`config.mk`:
```
export PLATFORM = ihp-sg13g2
export DESIGN_NAME = tri_bus_arbiter
export DESIGN_NICKNAME = d
export VERILOG_FILES = /design/src/rtl/tri_bus_arbiter.sv
export SDC_FILE = /design/constraint.sdc
export NUM_CORES = 1
export LEC_CHECK = 0
export CAP_MARGIN = 20
export CORE_AREA = 22 22 85 88
export DETAILED_ROUTE_END_ITERATION = 12
export DIE_AREA = 0 0 107 110
export DONT_BUFFER_PORTS = 1
export PLACE_DENSITY = 0.41
export SLEW_MARGIN = 15
export SYNTH_ARGS = -nofsm -noshare
export SYNTH_HDL_FRONTEND = slang
export SYNTH_SLANG_ARGS = --single-unit
```
`constraint.sdc`:
```
create_clock -name clk -period 0.95 [get_ports clk]
set_input_delay 0 -clock clk [delete_from_list [all_inputs] [get_ports clk]]
set_output_delay 0 -clock clk [all_outputs]
set_load 0.05 [all_outputs]
```
`src/rtl/tri_bus_arbiter.sv`:
```
// Round-robin arbiter for a shared tri-state bus, with a one-cycle dead turnaround on every ownership change.
// Optional hold-time limit: define ARB_TIMEOUT_EN to release an owner after MAX_HOLD grant cycles.
`timescale 1ns/1ps
module tri_bus_arbiter #(
  parameter int N_MASTERS = 4,
  parameter int MAX_HOLD  = 8,
  localparam int OW = (N_MASTERS > 2) ? $clog2(N_MASTERS) : 1,
  localparam int HW = $clog2(MAX_HOLD + 1)
) (
  input  logic                 clk,
  input  logic                 rst_n,
  input  logic [N_MASTERS-1:0] req,
  output logic [N_MASTERS-1:0] gnt,
  output logic [N_MASTERS-1:0] oe,
  output logic [OW-1:0]        owner,
  output logic                 busy
);

  typedef enum logic [1:0] {
    IDLE  = 2'd0,
    GRANT = 2'd1,
    TURN  = 2'd2
  } state_e;

  state_e               state_q, state_d;
  logic [N_MASTERS-1:0] gnt_q, gnt_d;
  logic [OW-1:0]        owner_q, owner_d;
  logic [OW-1:0]        last_q, last_d;
  logic [HW-1:0]        hold_q, hold_d;

  logic                 win_found;
  logic [OW-1:0]        win_idx;
  logic [OW-1:0]        cand;
  logic [N_MASTERS-1:0] win_onehot;
  logic                 hold_expired;
  logic                 release_bus;

  // Rotating priority: the search starts just after the previous owner.
  always_comb begin
    win_found  = 1'b0;
    win_idx    = '0;
    cand       = '0;
    win_onehot = '0;
    for (int k = 1; k <= N_MASTERS; k++) begin
      cand = OW'((int'(last_q) + k) % N_MASTERS);
      if (!win_found && req[cand]) begin
        win_found = 1'b1;
        win_idx   = cand;
      end
    end
    win_onehot[win_idx] = win_found;
  end

`ifdef ARB_TIMEOUT_EN
  assign hold_expired = (hold_q == HW'(MAX_HOLD - 1));
`else
  assign hold_expired = 1'b0;
`endif

  assign release_bus = !req[owner_q] || hold_expired;

  always_comb begin
    state_d = state_q;
    gnt_d   = gnt_q;
    owner_d = owner_q;
    last_d  = last_q;
    hold_d  = hold_q;
    case (state_q)
      IDLE, TURN: begin
        if (win_found) begin
          state_d = GRANT;
          gnt_d   = win_onehot;
          owner_d = win_idx;
          hold_d  = '0;
        end else begin
          state_d = IDLE;
          gnt_d   = '0;
        end
      end
      GRANT: begin
        if (release_bus) begin
          state_d = TURN;
          gnt_d   = '0;
          last_d  = owner_q;
          hold_d  = '0;
        end else if (hold_q != HW'(MAX_HOLD)) begin
          // Saturate so an unlimited hold never wraps the counter.
          hold_d = hold_q + HW'(1);
        end
      end
      default: begin
        state_d = IDLE;
        gnt_d   = '0;
        hold_d  = '0;
      end
    endcase
  end

  always_ff @(posedge clk or negedge rst_n) begin
    if (!rst_n) begin
      state_q <= IDLE;
      gnt_q   <= '0;
      owner_q <= '0;
      last_q  <= OW'(N_MASTERS - 1);
      hold_q  <= '0;
    end else begin
      state_q <= state_d;
      gnt_q   <= gnt_d;
      owner_q <= owner_d;
      last_q  <= last_d;
      hold_q  <= hold_d;
    end
  end

  // oe is the grant register itself, so oe==gnt by construction.
  assign gnt   = gnt_q;
  assign oe    = gnt_q;
  assign owner = owner_q;
  assign busy  = |gnt_q;

endmodule

```
==> out/summary.txt <==
Status: complete, no violations
Metal3 WL: 857 um
Max-fanout violation count: 0
Residual DRC: 0
Hold WC Path Type: in2reg
WL/cell: 27.1 um
Mux share of post-synthesis cell area: 0.0406
Mapped Cells: 55
Sw frac: 0.411
Die width: 107 um
DRT antenna net count: 0
Top delay family on crit path: multiplexers
Vias per std cell: 6.25
Vias in the first global route: 402
DRT Pass-1 Iters: 3
Antenna violations before repair: 0
Setup tns final: 0 ns
Synth-to-layout area growth: 9.48%
Starting Density: 0.232
Slowest CP cell: mux4_1
First-pass GRT wire length: 2640 um
Fin Clk Skew: 0.000954 ns
Vias: 400
Die H: 110 um
CTS sink cnt: 10
Nets: 71
P_sw: 831 uW
DRT iter0 DRCs: 28
Critical path, cell by cell: mux4_1 -> nor2b_2 -> nand3_1 -> o21ai_1
I/O pin cnt: 17
Slew of the pin with the lowest slew margin: 0.259 ns
Netlist cell types: 19
Worst Path Class, Setup: reg2reg
Share of the yosys chip area belonging to registers: 0.522
Worst EP required: 0.98 ns
Syn_nets: 61
WP data arrival: 0.90 ns
Final setup violation count: 0
Logic pwr share: 0.454
Row count: 17
Clock group share of total power: 0.077
Die area: 11800 um^2
Clock Latency Late Sink: 0.16 ns
Area of the multi-input gates: 414 um^2
Final hold vios: 0
CTS tree: done
Diode count: 0
Inserted Clock Buffers: 3
Largest net degree at the start of global routing: 11
Clock buffer depth: 2
RSZ-0062 raised after global routing: no
Xor/xnor share of the synthesized area: 0
Seq pwr share: 0.468
Mean Syn Cell Area: 17.1 um^2
WP buf/inv: 0
WL Metal4: 11 um
Routed wire length: 1740 um
Fillers: 292
Max VDD drop: 0.00720 V
Post-route design area: 1030 um^2
CP max FO: 4
Metal2 WL: 868 um
Clock Pin Slew Worst Setup and Hold Paths: 0.06 ns
Crit path largest cell delay: 0.25 ns
Taps Inserted: 0
Power density over the cells: 1970 nW/um^2
Gr ovfl total: 0
Share of layout cells above drive strength 1: 0.172
Max Cap Viol: 0
Warnings, synthesis: 1
Hpwl dp: 1360 um
Internal: 1.19 mW
GPL Wtd Cong: 0.478
Fmax achieved: 1150 MHz
Tcrit/Tclk final: 0.918
Slew Viols, Final: 0
Startpoint class of the critical path: register
Min cycle time layout: 0.872 ns
Buffers on Ports: 0
CTS H-Tree Depth: 1
Core area: 4040 um^2
DP Area: 969 um^2
Post-synthesis compound-gate area fraction: 0.149
Pleak: 191 nW
#FFs+latches synth: 10
Synthesized cell area: 938 um^2
Reg area: 492 um^2
Slew margin rel.: 0.897
Total GRT Usage: 0.0219
Clock root buffer: buf_2
Worst setup EP type: register
Largest family of logic cells by synthesized area: simple AND/OR/NAND/NOR gates
Simple-gate share of the synthesized area: 0.251
==> repair_timing <==
| item | 4_1_cts | 5_1_grt |
|---|---|---|
| hold endpoints to repair | 10 | 0 |
| gates resized for setup | 0 | 0 |
| setup buffers | 0 | 0 |
| hold buffers | 1 | 0 |
==> worst paths after layout <==
path | from | end | slack (ns) | depth (start not counted)
worst max-delay path | owner[0]$_DFFE_PN0P_ | gnt[2]$_DFFE_PN0P_ | 0.08 | 4
worst max register to register | owner[0]$_DFFE_PN0P_ | gnt[2]$_DFFE_PN0P_ | 0.08 | 4
worst min register to register | gnt[0]$_DFFE_PN0P_ | gnt[0]$_DFFE_PN0P_ | 0.31 | 2
worst min-delay path | req[2] | owner[1]$_DFFE_PN0P_ | 0.08 | 4
min in group asynchronous | rst_n | state_q[0]$_DFFE_PN0P_ | 0.37 | 1
max in group asynchronous | rst_n | gnt[1]$_DFFE_PN0P_ | 0.29 | 2
==> layout make-up <==
| type | instances | share of cell area |
|---|---|---|
| Inverter | 1 | 0.00530 |
| Timing Repair Buffer | 9 | 0.0795 |
| Multi-Input combinational cell | 40 | 0.403 |
| Sequential cell | 10 | 0.479 |
| Clock buffer | 4 | 0.0336 |
==> flip-flops by register name, indices dropped and copies added, names as in the netlist <==
| signal | count |
|---|---|
| gnt | 4 |
| owner | 2 |
| last_q | 2 |
| state_q | 2 |
==> power by group through the flow <==
| stage | clock (mW) | sequential, mW | combinational [mW] |
|---|---|---|---|
| 6_report | 0.157 | 0.948 | 0.919 |
| 3_3_place_gp | 0 | 0.960 | 0.935 |
| 4_1_cts | 0.161 | 0.953 | 0.937 |
| 2_1_floorplan | 0 | 1.14 | 0.577 |
| 5_1_grt | 0.171 | 0.973 | 1.00 |
| 3_5_place_dp | 0 | 0.961 | 0.928 |
==> cells in the final DEF, fill, tap and decap left out, types with 2 or more instances in the layout <==
| cell type | count |
|---|---|
| buf_1 | 5 |
| buf_2 | 7 |
| a21oi_1 | 5 |
| dfrbpq_1 | 9 |
| nor2b_1 | 2 |
| nor2_1 | 6 |
| nand2b_1 | 3 |
| nor2b_2 | 2 |
| a21o_1 | 2 |
| or2_1 | 2 |
| nand3_1 | 5 |
| o21ai_1 | 6 |
==> kinds of logic after synthesis <==
| family | after synthesis |
|---|---|
| simple gates | 25 |
| compound gates | 14 |
| flops | 10 |
| buf+inv | 5 |
| mux | 1 |
==> worst min-delay path, stage by stage <==
cell and delay (ns):
nor2_1 0.04, a221oi_1 0.06, nand2b_2 0.05, o21ai_1 0.05
==> Yosys cell counts <==
master,number,share of area
a21o_1,2,0.027
a21oi_1,5,0.048
a221oi_1,1,0.015
and2_1,1,0.0097
and3_1,1,0.014
buf_1,4,0.031
dfrbpq_1,10,0.52
inv_1,1,0.0058
mux4_1,1,0.041
nand2_1,1,0.0077
nand2b_1,3,0.029
nand2b_2,1,0.015
nand3_1,5,0.048
nor2_1,6,0.046
nor2b_1,2,0.019
nor2b_2,2,0.027
o21ai_1,6,0.058
or2_1,2,0.019
or4_1,1,0.015
==> stage by stage <==
stage	utilization	hold slack [ns]	std cells	setup slack (ns)	total power, mW
after floorplan	-	0.0970	55	0.0531	1.72
after global placement	0.240	0.103	58	0.0852	1.90
final	0.254	0.0834	64	0.0777	2.02
after global routing	0.254	0.102	64	0.0183	2.15
after detailed placement	0.240	0.102	58	0.0968	1.89
after CTS	0.252	0.0813	63	0.0722	2.05
==> per-layer routing <==
layer / GRT usage / part of all wire
Metal5: 0 / 0
Metal4: 0.000817 / 0.0063
Metal3: 0.0417 / 0.49
Metal2: 0.0453 / 0.50
No activity file was read; power rests on OpenSTA's default activity.
